==> config.mk <==
export PLATFORM = ihp-sg13g2
export DESIGN_NAME = illop_trap_seq
export DESIGN_NICKNAME = d
export VERILOG_FILES = /design/src/rtl/illop_trap_seq.sv
export SDC_FILE = /design/constraint.sdc
export NUM_CORES = 1
export LEC_CHECK = 0
export ABC_AREA = 1
export ABC_CLOCK_PERIOD_IN_PS = 2400
export BUFFER_PORTS_ARGS = -buffer_cell sg13g2_buf_2
export CAP_MARGIN = 30
export CORE_AREA = 18 18 96 91
export CTS_BUF_LIST = sg13g2_buf_2
export CTS_CLUSTER_DIAMETER = 60
export DETAILED_ROUTE_END_ITERATION = 6
export DIE_AREA = 0 0 114 109
export GPL_ROUTABILITY_DRIVEN = 0
export PLACE_DENSITY = 0.85
export SLEW_MARGIN = 20
export SYNTH_ARGS = -nofsm -noshare
export SYNTH_HDL_FRONTEND = slang
export SYNTH_SLANG_ARGS = --single-unit
==> constraint.sdc <==
create_clock -name clk -period 2.4 [get_ports clk]
set_input_delay 0.48 -clock clk [delete_from_list [all_inputs] [get_ports clk]]
set_output_delay 0.48 -clock clk [all_outputs]
set_load 0.05 [all_outputs]
==> src/rtl/illop_trap_seq.sv <==
// illop_trap_seq: stage-1 instruction register with illegal-opcode trap sequencing.
// A word sits in stage 1 while an external decoder judges cpipe1s. Legal words
// go on to stage 2. An illegal word is captured into trap_opc, fetch is flushed,
// and the block waits for the exception unit's acknowledge. It then stays idle
// for TRAP_HOLDOFF cycles before it accepts new words again.
module illop_trap_seq #(
  parameter int TRAP_HOLDOFF = 4,
  parameter int CNT_W        = 8
) (
  input  logic             clk,
  input  logic             rst,
  input  logic             in_valid,
  output logic             in_ready,
  input  logic [9:0]       in_opc,
  output logic [9:0]       cpipe1s,
  input  logic             pillegalopc,
  output logic             out_valid,
  input  logic             out_ready,
  output logic [9:0]       out_opc,
  output logic             trap_req,
  input  logic             trap_ack,
  output logic [9:0]       trap_opc,
  output logic             flush,
  output logic [CNT_W-1:0] trap_count
);

  // Countdown is at least one bit wide so that TRAP_HOLDOFF = 0 still elaborates.
  localparam int CD_W = (TRAP_HOLDOFF > 0) ? $clog2(TRAP_HOLDOFF + 1) : 1;
  localparam logic [CD_W-1:0]  HOLD_INIT = CD_W'(TRAP_HOLDOFF);
  localparam logic [CD_W-1:0]  HOLD_LAST = CD_W'(1);
  localparam logic [CNT_W-1:0] CNT_MAX   = '1;

  typedef enum logic [1:0] {
    RUN,
    TRAP,
    HOLD
  } state_t;

  state_t          state;
  logic            s1_valid;
  logic [9:0]      s1_opc;
  logic [CD_W-1:0] countdown;

  assign cpipe1s  = s1_valid ? s1_opc : 10'h000;
  assign out_opc  = s1_opc;
  assign trap_req = (state == TRAP);

  // Handshake qualifiers: words move only in RUN, and an illegal word never reaches stage 2.
  always_comb begin
    in_ready  = 1'b0;
    out_valid = 1'b0;
    if (state == RUN) begin
      in_ready  = ~s1_valid | (out_ready & ~pillegalopc);
      out_valid = s1_valid & ~pillegalopc;
    end
  end

  // Sequencer: stage-1 loading, trap capture, acknowledge wait and holdoff countdown.
  always_ff @(posedge clk or posedge rst) begin
    if (rst) begin
      state      <= RUN;
      s1_valid   <= 1'b0;
      s1_opc     <= 10'h000;
      trap_opc   <= 10'h000;
      flush      <= 1'b0;
      trap_count <= '0;
      countdown  <= '0;
    end else begin
      flush <= 1'b0;
      case (state)
        RUN: begin
          if (s1_valid && pillegalopc) begin
            trap_opc <= s1_opc;
            s1_valid <= 1'b0;
            flush    <= 1'b1;
            if (trap_count != CNT_MAX) begin
              trap_count <= trap_count + 1'b1;
            end
            state <= TRAP;
          end else if (in_ready) begin
            s1_valid <= in_valid;
            if (in_valid) begin
              s1_opc <= in_opc;
            end
          end
        end
        TRAP: begin
          if (trap_ack) begin
            if (TRAP_HOLDOFF == 0) begin
              state <= RUN;
            end else begin
              countdown <= HOLD_INIT;
              state     <= HOLD;
            end
          end
        end
        HOLD: begin
          countdown <= countdown - 1'b1;
          if (countdown <= HOLD_LAST) begin
            state <= RUN;
          end
        end
        default: begin
          state <= RUN;
        end
      endcase
    end
  end

endmodule

=== Word level (Yosys, flattened, before mapping) ===
Cells that the tools add are included.

* Register bits: 35
* Logic and storage cells: 45
* Input port bits: 16
* Output and inout bits: 42

* Muxes and demuxes: 13
* Add/sub/neg operators: 2
* $lt $le $gt $ge: 1
* Reduce and logical (&&, ||, !) cells: 10
* Eq/ne operators: 6
* Bitwise operators: 6

{| class="wikitable"
|+ Operators by type and width
! cell !! number
|-
| 10-bit two-way mux || 1
|-
| 8-bit by 1-bit adder with 8-bit output (second input constant) || 1
|-
| 8-bit inequality test (second input constant) || 1
|-
| 1-bit two-way mux || 6
|-
| 2-bit two-way mux || 3
|-
| 2-bit case mux with 3 select lines || 1
|-
| 3-bit case mux with 2 select lines || 1
|-
| 2-bit AND reduction || 3
|-
| 3-bit AND reduction || 2
|-
| 2-bit by 1-bit inequality test with 1-bit output (second input constant) || 2
|-
| 4-bit AND reduction || 1
|-
| 2-bit nonzero test || 2
|-
| 3-bit by 1-bit <= comparator with 1-bit output (second input constant) || 1
|-
| 3-bit two-way mux || 1
|-
| 1-bit NOT || 3
|-
| 3-bit by 1-bit subtractor with 3-bit output (second input constant) || 1
|-
| 1-bit AND || 2
|-
| 2-bit by 1-bit == test with 1-bit output (second input constant) || 1
|-
| 2-bit == test (second input constant) || 1
|-
| 2-bit logical NOT || 1
|-
| 2-bit inequality test (second input constant) || 1
|-
| 1-bit logical AND || 1
|-
| 1-bit OR || 1
|}

=== Logic depth before layout (Yosys ltp) ===
Gate-level depths: netlist (run 1).

* Word-level depth: 6
* Gate-level depth with buffers: 7
* Depth with buffers taken out: 7

=== Worst setup path after synthesis (run 1) ===
Ideal clock, no wire load.

* Kind: input port to flip-flop
* Start: in pillegalopc
* End: reg s1_opc[0], in the netlist out_opc[0]
* Arrival: 1.550 ns
* Required time: 2.279 ns
* Buffers on the path: 1
* Setup slack: 0.729 ns
* Library setup time: 0.121 ns
* Stages: 6
* Path through: nand2_1 -> inv_1 -> nor3_1 -> nand2_1 -> buf_1 -> mux2_1

* Word-level cells in the longest chain between the ends: 5
* Elaborated cells between the ends (all ways): 7
* Classes of those cells: 1 x mux; 4 x bitwise; 2 x reduce/logical

{| class="wikitable"
|+ Ends and longest elaborated chain
! element !! line !! RTL
|-
| start: declaration || 16 || <nowiki>input logic pillegalopc,</nowiki>
|-
| 1-bit NOT || 53 || <nowiki>in_ready = ~s1_valid | (out_ready & ~pillegalopc);</nowiki>
|-
| 1-bit AND || 53 ||
|-
| 1-bit OR || 53 ||
|-
| 1-bit two-way mux || 52 || <nowiki>if (state == RUN) begin</nowiki>
|-
| via in_ready || 13 || <nowiki>output logic in_ready,</nowiki>
|-
| 4-bit AND reduction (no line) || n/a ||
|-
| end signal: assignment || 83 || <nowiki>s1_opc <= in_opc;</nowiki>
|-
| end: declaration || 41 || <nowiki>logic [9:0] s1_opc;</nowiki>
|}

The timed path passes the listed nets, and every way through them passes these cells.
A chain may end at the register's enable or synchronous reset.

=== Final worst setup path (run 1) ===
* Start: in pillegalopc
* End: out in_ready

* Word-level cells in the longest chain between the ends: 4

{| class="wikitable"
|+ Ends and longest elaborated chain
! element !! line
|-
| 1-bit NOT || 53
|-
| 1-bit AND || 53
|-
| 1-bit OR || 53
|-
| 1-bit two-way mux || 52
|-
| end: declaration || 13
|}

Every way passes these cells.

==> metrics.txt, run 1 <==
outcome finished clean; max-cap violations 0; die height 109 um; H-tree Lvls 3; Synth area leader dfrbpq_1; setup repair after global routing missed its margin no; worst min path class reg -> reg; Tapcells 0; Core Box Area 5580 sq um; Post-Route WL 5.33 mm; internal power 1470 uW; Sw Ratio 40.4%; Filler Cell Count 281; setup bufs post-CTS 0; CTS tree done; post-route clock period utilization 59.7%; die area 12400 sq um; final setup violation count 0; most area-consuming cells after synthesis dfrbpq_1 (59%), a21oi_1 (7.2%), nand2_1 (6.3%); worst-path cell chain buf_2 > nand2_1 > inv_1 > nor3_1 > buf_2; router iterations before antenna repair 4; Final min period 1.43 ns; cts hold-fix bufs 0; Storage cell area 1710 sq um; clk buf depth 2; RR Endpoint trap_count[5]$_DFFE_PP0P_; Reg2Reg Setup Slack 1.17 ns; cts repair resizes 0; Routed Antenna Nets 0; f_max 697 MHz; Critical Path Source Type input port; number of global-route vias before repair 1362; syn nets 198; worst hold stages 2; vias 1285; multi-input logic area 949 sq um; synthesized area 2890 sq um; share of cells above drive strength 1 26.4%; pins over their fanout limit 0; worst vdd ir 4.94 mV; Clk pwr share 8.5%; Final Skew 0.00827 ns; worst hold start trap_count[4]$_DFFE_PP0P_; CTS Buf Count 9; Synth top area share 59.4%; CP max-delay cell buf_2; Seq/Total Area, Yosys 59.4%; initial core utilization 51.7%; clk sinks 35; WHS Endpoint trap_count[4]$_DFFE_PP0P_; FF+latch count, synth 35; root buf cell buf_2; Layout area overhead 22.9%; Critical Path End Type primary output; # rows 19; syn avg cell area 15.9 sq um; Leak 0.149 uW; post-detail-place hpwl 4.33 mm; initial antenna violation count 0; first-pass GRT wire length 8.65 mm; Diodes inserted 0; Gate Count Post-Synth 182; nets@finish 271; Tot GR Track Use 6.35%; wire per inst 20.6 um; CP required 1.92 ns; Sw Pwr 999 uW; clock slew at reported path FFs 0.05 ns; post-route setup TNS 0 ns; library cells used by synthesis 19; crit path kind in -> out; Worst Path Max Fanout 3; largest net degree at the start of global routing 9; # DRC 0; Critical Path AT 0.95 ns; Ports 58; FF-to-FF path depth 5; Synth Warn # 1; worst r2r src trap_count[0]$_DFFE_PP0P_; DIE WIDTH 114 um; Max-slew headroom 86.8%; commonest non-fill, non-tap cell in the layout buf_2; Port Buffer Count 57; CP dominant cell by count buf_2; vias per cell 4.98; Final Max Tran Viols 0; slowest stage delay, CP 0.19 ns; Comb pwr share 42.9%; Final Hold Viols 0; Reg power frac 48.6%; Overflow after GRT 0; worst slew pin tran 0.330 ns; P per Cell Area 696 nW/um^2; DRT iter0 DRCs 68; design area 3550 sq um; placed inst area 3440 sq um; Clock Latency Late Sink 0.24 ns; commonest cells after routing, fill and taps aside buf_2 (66), inv_1 (38), dfrbpq_1 (35), nand2_1 (25), nor2_1 (24)
[metrics by stage]
| stage | hold slack (ns) | util (%) | cells | total power, uW | setup slack, ns |
|---|---|---|---|---|---|
| 3_3_place_gp | 0.291 | 61.6 | 244 | 2260 | 0.915 |
| 3_5_place_dp | 0.296 | 61.6 | 244 | 2290 | 0.886 |
| 5_1_grt | 0.338 | 63.5 | 258 | 2600 | 0.861 |
| 6_report | 0.312 | 63.5 | 258 | 2470 | 0.966 |
| 4_1_cts | 0.314 | 63.5 | 258 | 2490 | 0.932 |
| 2_1_floorplan | 0.289 | - | 182 | 1960 | 0.729 |
[sequential cells by signal, summed over array words and instances, names as in the netlist]
name and flops:
out_opc 10, trap_opc 10, trap_count 8, countdown 3, state 2, flush 1, s1_valid 1
[critical path, delay by kind of cell]
| kind | cells | cell delay [ns] |
|---|---|---|
| simple gates | 2 | 0.19 |
| buf+inv | 3 | 0.29 |
[cells by family after synthesis]
family                 after synthesis  share of synthesized area (%)
AND/OR/NAND/NOR                     72                           19.9
XOR/XNOR                             5                           2.51
flip-flops                          35                           59.4
AO/OA/AOI/OAI                       29                           9.17
buffers and inverters               39                           7.79
multiplexers                         2                           1.26
[final cells by class]
type / instances / share of cell area (%)
clock buffer: 9 / 2.30
timing repair buffer: 68 / 16.8
multi-input combinational: 108 / 26.7
inverter: 33 / 5.06
clock inverter: 5 / 0.767
sequential: 35 / 48.3
[routing by layer]
metal | vias to the layer above | wire length (um) | global-route usage, %
Metal4 | 0 | 32 | 0
Metal5 | - | 0 | 0
Metal3 | 10 | 2150 | 9.60
Metal1 | 749 | - | -
Metal2 | 526 | 3140 | 16.4
[power groups by stage]
stage | Clock, uW | Sequential, uW | Combinational [uW]
final | 210 | 1200 | 1060
after global routing | 236 | 1230 | 1140
after CTS | 213 | 1200 | 1070
after detailed placement | 0 | 1220 | 1070
after global placement | 0 | 1210 | 1050
after floorplan | 0 | 1500 | 467
[worst max path at each step]
stage | startpoint | to | slack, ns | depth (start not counted)
finish | pillegalopc | in_ready | 0.97 | 5
global route | s1_valid$_DFFE_PP0P_ | cpipe1s[5] | 0.86 | 4
CTS | s1_valid$_DFFE_PP0P_ | cpipe1s[5] | 0.93 | 4
detailed placement | pillegalopc | trap_count[5]$_DFFE_PP0P_ | 0.89 | 6
global placement | pillegalopc | trap_count[5]$_DFFE_PP0P_ | 0.91 | 6
floorplan | pillegalopc | out_opc[0]$_DFFE_PP0P_ | 0.73 | 6
[synthesized netlist by cell type]
| library cell | count |
|---|---|
| a21oi_1 | 23 |
| a22oi_1 | 1 |
| buf_1 | 5 |
| buf_2 | 1 |
| dfrbpq_1 | 35 |
| inv_1 | 33 |
| mux2_1 | 2 |
| nand2_1 | 25 |
| nand2_2 | 1 |
| nand2b_1 | 1 |
| nand3_1 | 14 |
| nand4_1 | 1 |
| nor2_1 | 24 |
| nor2b_1 | 3 |
| nor3_1 | 2 |
| nor3_2 | 1 |
| o21ai_1 | 5 |
| xnor2_1 | 3 |
| xor2_1 | 2 |
Power figures use the tool's default switching activity.
==> inputs of run 2 (changes only) <==
==> config.mk (replaced) <==
export PLATFORM = ihp-sg13g2
export DESIGN_NAME = illop_trap_seq
export DESIGN_NICKNAME = d
export VERILOG_FILES = /design/src/rtl/illop_trap_seq.sv
export SDC_FILE = /design/constraint.sdc
export NUM_CORES = 1
export LEC_CHECK = 0
export ABC_AREA = 0
export ABC_CLOCK_PERIOD_IN_PS = 1400
export BUFFER_PORTS_ARGS = -buffer_cell sg13g2_buf_2
export CAP_MARGIN = 30
export CORE_AREA = 18 18 97 92
export CTS_BUF_LIST = sg13g2_buf_2
export CTS_CLUSTER_DIAMETER = 60
export DETAILED_ROUTE_END_ITERATION = 6
export DIE_AREA = 0 0 115 110
export GPL_ROUTABILITY_DRIVEN = 0
export PLACE_DENSITY = 0.82
export SLEW_MARGIN = 20
export SYNTH_ARGS = -nofsm -noshare
export SYNTH_HDL_FRONTEND = slang
export SYNTH_SLANG_ARGS = --single-unit
==> constraint.sdc (replaced) <==
create_clock -name clk -period 1.4 [get_ports clk]
set_input_delay 0.28 -clock clk [delete_from_list [all_inputs] [get_ports clk]]
set_output_delay 0.28 -clock clk [all_outputs]
set_load 0.05 [all_outputs]
==> run 2 against run 1 <==
Effect of this change:
- synthesized cell count shrank 29%
- largest cell class unchanged
- register-to-register slack lost 0.91 ns
- non-clock buffer count shrank 1
- clock skew shrank 0.0030 ns
- final cell count shrank 20%
- largest power group unchanged
- via count shrank 10%
- critical path depth shrank 2
- worst setup slack lost 0.83 ns
- combinational power grew 84%
- synthesized area shrank 3.0%
- sequential power grew 86%
- highest routed layer unchanged
==> metrics.txt, run 2 <==
Final min period 1.27 ns; cts repair resizes 0 (unchanged); post-route clock period utilization 90.4%; outcome finished clean; Synth top area share 61.2% (+1.8 points); Tot GR Track Use 6.37% (+0.026 points); final worst setup slack 0.134 ns (-0.832 ns); Final Max Tran Viols 0 (unchanged); Place WS 0.229 ns (-0.657 ns); Post-Route WL 5.60 mm (+5.1%); pins over their fanout limit 0 (unchanged); post-route setup TNS 0 ns (unchanged); multi-input logic area 1010 sq um (+6.5%); Critical Path End Type primary output; worst min path class in -> reg; internal power 2770 uW (+89%); die area 12700 sq um (+1.8%); Reg power frac 49.1% (+0.5 points); H-tree Lvls 3 (unchanged); nets@finish 219 (-19%); router iterations before antenna repair 4 (unchanged); post-route insts no fill 206 (-20%); Routed Antenna Nets 0 (unchanged); library cells used by synthesis 24 (+5); initial antenna violation count 0 (unchanged); Worst Path Max Fanout 8 (+5); share of cells above drive strength 1 34.5% (+8.1 points); die height 110 um (+0.92%); Leak 0.154 uW (+3.2%); max-cap violations 0 (unchanged); Sw Ratio 38.9% (-1.6 points); DRT iter0 DRCs 50 (-26%); Overall Power 4540 uW (+84%); FF+latch count, synth 35 (unchanged); Comb pwr share 43.0% (about the same); Reg2Reg Setup Slack 0.26 ns (-0.91 ns); RR Endpoint out_opc[8]$_DFFE_PP0P_; Port Buffer Count 57 (unchanged); worst hold start in_opc[6]; setup bufs post-CTS 0 (unchanged); FF-to-FF path depth 5 (unchanged); CTS Buf Count 9 (unchanged); worst hold stages 2 (unchanged); P per Cell Area 1310 nW/um^2 (+88%); f_max 790 MHz; vias per cell 5.59 (+12%); Critical Path AT 0.99 ns (+0.04 ns); # DRC 0 (unchanged); worst slew pin tran 0.220 ns (-0.110 ns); Tapcells 0 (unchanged); cts hold-fix bufs 0 (unchanged); Diodes inserted 0 (unchanged); setup repair after global routing missed its margin no; Core Box Area 5650 sq um (+1.2%); Post-Place Cells 192 (-21%); Layout area overhead 23.6%; Clock Latency Late Sink 0.24 ns (about the same); synthesized area 2800 sq um (-3.0%); post-detail-place hpwl 4.46 mm (+2.9%); worst vdd ir 6.64 mV (+34%); Sw Pwr 1760 uW (+77%); commonest non-fill, non-tap cell in the layout buf_2; Filler Cell Count 302 (+7.5%); Gate Count Post-Synth 129 (-29%); Final Hold Viols 0 (unchanged); DIE WIDTH 115 um (+0.88%); syn avg cell area 21.7 sq um (+37%); most area-consuming cells after synthesis dfrbpq_1 (61%), mux2_1 (16%), and2_1 (3.2%); clock slew at reported path FFs 0.06 ns (about the same); syn nets 145 (-27%); CP required 1.12 ns (-0.80 ns); final setup violation count 0 (unchanged); vias 1151 (-10%); Max-slew headroom 91.2% (+4.4 points); WHS Endpoint out_opc[6]$_DFFE_PP0P_; clk buf depth 2 (unchanged); wire per inst 27.2 um (+32%); largest net degree at the start of global routing 9 (unchanged); commonest cells after routing, fill and taps aside buf_2 (66), dfrbpq_1 (35), mux2_1 (24), inv_1 (10), and2_1 (10); Overflow after GRT 0 (unchanged); Synth area leader dfrbpq_1; crit path kind reg -> out; initial core utilization 49.6% (-2.1 points); # rows 19 (unchanged); Synth Warn # 1 (unchanged); CTS tree done; Seq/Total Area, Yosys 61.2% (+1.8 points); first-pass GRT wire length 8.71 mm (+0.75%); root buf cell buf_2; Storage cell area 1710 sq um (unchanged); Final Skew 0.00525 ns (-0.00301 ns); number of global-route vias before repair 1279 (-6.1%); worst r2r src state[1]$_DFFE_PP0P_; Clk pwr share 7.9% (-0.6 points); Critical Path Source Type flip-flop; main flop type after synthesis dfrbpq_1; most frequent cell after synthesis dfrbpq_1; final core occ 61.3% (-2.3 points); synth cell count leaders dfrbpq_1 (35), mux2_1 (24), and2_1 (10); Ports 58 (unchanged); clk sinks 35 (unchanged)
run 2: cell count changes in the layout (fill, tap and decap cells not counted), moves of 3 or more:
cell / delta
nor2_1: -15
mux2_1: +22
nand2_1: -19
inv_1: -28
and2_1: +10
buf_1: -3
nand3_1: -13
a21oi_1: -17
nand2b_1: +4
run 2: metal layers:
layer | part of all wire (%) | vias to the layer above | wire (um) | GRT usage [%]
Metal5 | 0 | - | 0 | 0
Metal3 | 47 | 8 | 2620 | 10.3
Metal4 | 0.68 | 0 | 38 | 0
Metal1 | - | 620 | - | -
Metal2 | 52 | 523 | 2940 | 15.6
run 2: critical path, cell delays in order (launching register included):
cell and delay [ns]:
dfrbpq_1 0.27, buf_1 0.19, and2_1 0.13, buf_2 0.15
run 2: cell type report:
| cell class | instances | share of cell area (%) |
|---|---|---|
| Sequential cell | 35 | 49.5 |
| Multi-Input combinational cell | 85 | 29.2 |
| Timing Repair Buffer | 67 | 17.4 |
| Clock buffer | 9 | 2.36 |
| Clock inverter | 5 | 0.785 |
| Inverter | 5 | 0.785 |
run 2: metrics by stage:
stage	hold WS (ns)	instance area (sq um)
6_report	0.223	3470
5_1_grt	0.188	3470
4_1_cts	0.216	3470
3_5_place_dp	0.311	3360
3_3_place_gp	0.302	3360
2_1_floorplan	0.291	2800
run 2: worst max-delay path by stage:
stage / startpoint / end / slack (ns)
2_1_floorplan: state[1]$_DFFE_PP0P_ / out_valid / 0.23
3_3_place_gp: pillegalopc / out_opc[8]$_DFFE_PP0P_ / 0.26
3_5_place_dp: pillegalopc / trap_count[2]$_DFFE_PP0P_ / 0.23
4_1_cts: s1_valid$_DFFE_PP0P_ / cpipe1s[7] / 0.11
5_1_grt: s1_valid$_DFFE_PP0P_ / cpipe1s[2] / 0.01
6_report: s1_valid$_DFFE_PP0P_ / cpipe1s[7] / 0.13
run 2: logic make-up (layout without fill, tap and decap cells):
| group | after synthesis | count (layout) | synth area share [%] |
|---|---|---|---|
| DFF | 35 | 35 | 61.2 |
| buffers and inverters | 9 | 86 | 2.78 |
| AOI/OAI and AO/OA | 14 | 14 | 4.98 |
| muxes | 24 | 24 | 15.5 |
| xor gates and xnor gates | 1 | 1 | 0.518 |
| and+or+nand+nor | 46 | 46 | 15.0 |
run 2: power by group through the flow:
stage                     combinational [uW]  sequential [uW]  clock, uW
after floorplan                          858             2780          0
after global placement                  1940             2230          0
after detailed placement                1970             2250          0
after CTS                               1980             2230        370
after global routing                    2070             2270        421
final                                   1950             2230        358
==> inputs of run 3 (changes only) <==
--- a/config.mk
+++ b/config.mk
@@ -6,7 +6,7 @@
 export NUM_CORES = 1
 export LEC_CHECK = 0
 export ABC_AREA = 0
-export ABC_CLOCK_PERIOD_IN_PS = 1400
+export ABC_CLOCK_PERIOD_IN_PS = 1300
 export BUFFER_PORTS_ARGS = -buffer_cell sg13g2_buf_2
 export CAP_MARGIN = 30
 export CORE_AREA = 18 18 97 92
==> constraint.sdc (replaced) <==
create_clock -name clk -period 1.3 [get_ports clk]
set_input_delay 0.26 -clock clk [delete_from_list [all_inputs] [get_ports clk]]
set_output_delay 0.26 -clock clk [all_outputs]
set_load 0.05 [all_outputs]
==> run 3 against run 2 <==
Effect of this change:
- die area did not move
- worst hold slack lost 0.016 ns
- power grew 8.2%
- first-iteration DRC count down 28%
- global-route usage unchanged
- critical endpoint is now out_valid
- highest routed layer unchanged
==> metrics.txt, run 3 (same netlist as run 2, synthesis figures left out) <==
commonest cells after routing, fill and taps aside buf_2 (71), dfrbpq_1 (35), mux2_1 (24), inv_1 (10), and2_1 (10); Critical Path End Type primary output; Overflow after GRT 0 (unchanged); post-detail-place hpwl 4.41 mm (-1.2%); worst-path cell chain or2_1 > nor3_1 > buf_2; Clk pwr share 7.9% (about the same); Critical Path Source Type flip-flop; post-route clock period utilization 94.6%; Final Hold Viols 0 (unchanged); max-cap violations 0 (unchanged); final setup violation count 0 (unchanged); Worst Path Max Fanout 7 (-1); Sw Pwr 1920 uW (+8.8%); clock slew at reported path FFs 0.06 ns (about the same); # DRC 0 (unchanged); Routed Antenna Nets 0 (unchanged); Comb pwr share 43.3% (+0.3 points); share of cells above drive strength 1 35.7% (+1.3 points); internal power 2990 uW (+7.9%); CP endpoint out_valid; DIE WIDTH 115 um (unchanged); Metal3 Wirelength 2.65 mm (+0.99%); clk buf depth 2 (unchanged); Final Max Tran Viols 0 (unchanged); setup repair after global routing missed its margin no; # rows 19 (unchanged); Reg power frac 48.8% (-0.3 points); post-route setup TNS 0 ns (unchanged); Metal2 wire length 2.98 mm (+1.5%); DRT iter0 DRCs 36 (-28%); first-pass GRT wire length 8.63 mm (-1.0%); CP startpoint state[0]$_DFFE_PP0P_; outcome finished clean; slowest stage delay, CP 0.25 ns (-0.02 ns); Filler Cell Count 297 (-1.7%); CP required 1.04 ns (-0.08 ns); cts hold-fix bufs 0 (unchanged); placed inst area 3350 sq um (about the same); H-tree Lvls 3 (unchanged); wire per inst 27.3 um (+0.60%); setup bufs post-CTS 0 (unchanged); design area 3470 sq um (about the same); Sw Ratio 39.1% (+0.20 points); crit path kind reg -> out; largest net degree at the start of global routing 9 (unchanged); RR Endpoint out_opc[8]$_DFFE_PP0P_; nets@finish 220 (+0.46%); worst vdd ir 5.65 mV (-15%); Layout area overhead 23.7% (about the same); Critical Path AT 0.97 ns (-0.02 ns); P per Cell Area 1420 nW/um^2 (+8.2%); clk sinks 35 (unchanged); vias per cell 5.66 (+1.2%); Tapcells 0 (unchanged); CP max-delay cell dfrbpq_1; worst r2r src state[0]$_DFFE_PP0P_; number of global-route vias before repair 1223 (-4.4%); CTS tree done; Core Box Area 5650 sq um (unchanged); Clock Latency Late Sink 0.24 ns (about the same); vias 1171 (+1.7%); Max-slew headroom 92.0% (+0.74 points); Diodes inserted 0 (unchanged); f_max 813 MHz; Final min period 1.23 ns; Final Skew 0.00473 ns (-0.000526 ns); initial antenna violation count 0 (unchanged); Reg2Reg Setup Slack 0.13 ns (-0.13 ns); Leak 0.156 uW (+1.6%); Ports 58 (unchanged); Tot GR Track Use 6.37% (unchanged); Post-Route WL 5.66 mm (+1.1%); die area 12700 sq um (unchanged); initial core utilization 49.6% (unchanged); worst slew pin tran 0.201 ns (-0.0184 ns); WL Metal4 30 um (-21%); root buf cell buf_2; CTS Buf Count 9 (unchanged); worst min path class in -> reg; FF-to-FF path depth 5 (unchanged); pins over their fanout limit 0 (unchanged); Port Buffer Count 57 (unchanged); router iterations before antenna repair 4 (unchanged); die height 110 um (unchanged); commonest non-fill, non-tap cell in the layout buf_2
==> run 3: power by group through the flow <==
stage / Sequential (uW) / Clock [uW] / Combinational [uW]
3_5_place_dp: 2420 / 0 / 2130
2_1_floorplan: 2990 / 0 / 924
6_report: 2390 / 387 / 2130
3_3_place_gp: 2390 / 0 / 2100
5_1_grt: 2450 / 442 / 2250
4_1_cts: 2400 / 398 / 2150
==> run 3: cell type report <==
class                           instances  area (sq um)  area share [%]
Sequential cell                        35          1710            49.5
Timing Repair Buffer                   68           606            17.5
Clock inverter                          5          27.2           0.785
Inverter                                5          27.2           0.785
Clock buffer                            9          81.6            2.35
Multi-Input combinational cell         85          1010            29.1
==> run 3: how the worst min path moves through the flow <==
stage | from | endpoint | slack, ns | depth (start not counted)
global placement | trap_count[7]$_DFFE_PP0P_ | trap_count[7]$_DFFE_PP0P_ | 0.31 | 1
finish | in_opc[9] | out_opc[9]$_DFFE_PP0P_ | 0.21 | 2
CTS | in_opc[9] | out_opc[9]$_DFFE_PP0P_ | 0.20 | 2
detailed placement | trap_count[2]$_DFFE_PP0P_ | trap_count[2]$_DFFE_PP0P_ | 0.31 | 2
floorplan | state[1]$_DFFE_PP0P_ | state[0]$_DFFE_PP0P_ | 0.29 | 1
global route | in_opc[0] | out_opc[0]$_DFFE_PP0P_ | 0.17 | 2
==> run 3: through the flow <==
step	cells	setup slack, ns	utilization, %	hold slack [ns]	total power (uW)
global route	207	0.00393	61.3	0.173	5140
CTS	207	0.0115	61.3	0.196	4940
global placement	193	0.169	59.3	0.305	4490
detailed placement	193	0.154	59.3	0.311	4550
finish	207	0.0701	61.3	0.207	4910
floorplan	129	0.152	-	0.291	3920
==> run 3: metal layers <==
layer   vias up  part of all wire (%)  track usage (%)
Metal4        0                  0.53                0
Metal5        -                     0                0
Metal1      619                     -                -
Metal2      544                    53             16.3
Metal3        8                    47             9.79
==> run 3: what timing repair did <==
item / in CTS / in global routing
gates cloned: 0 / 0
endpoints found under the setup margin: 8 / 8
gates resized for setup: 1 / 1
hold endpoints to repair: 0 / 0
==> run 3: worst max-delay path, delay by kind of cell, from the launching register on <==
family	cells	cell delay [ns]
flip-flops	1	0.25
buffers and inverters	1	0.17
AND/OR/NAND/NOR	2	0.30
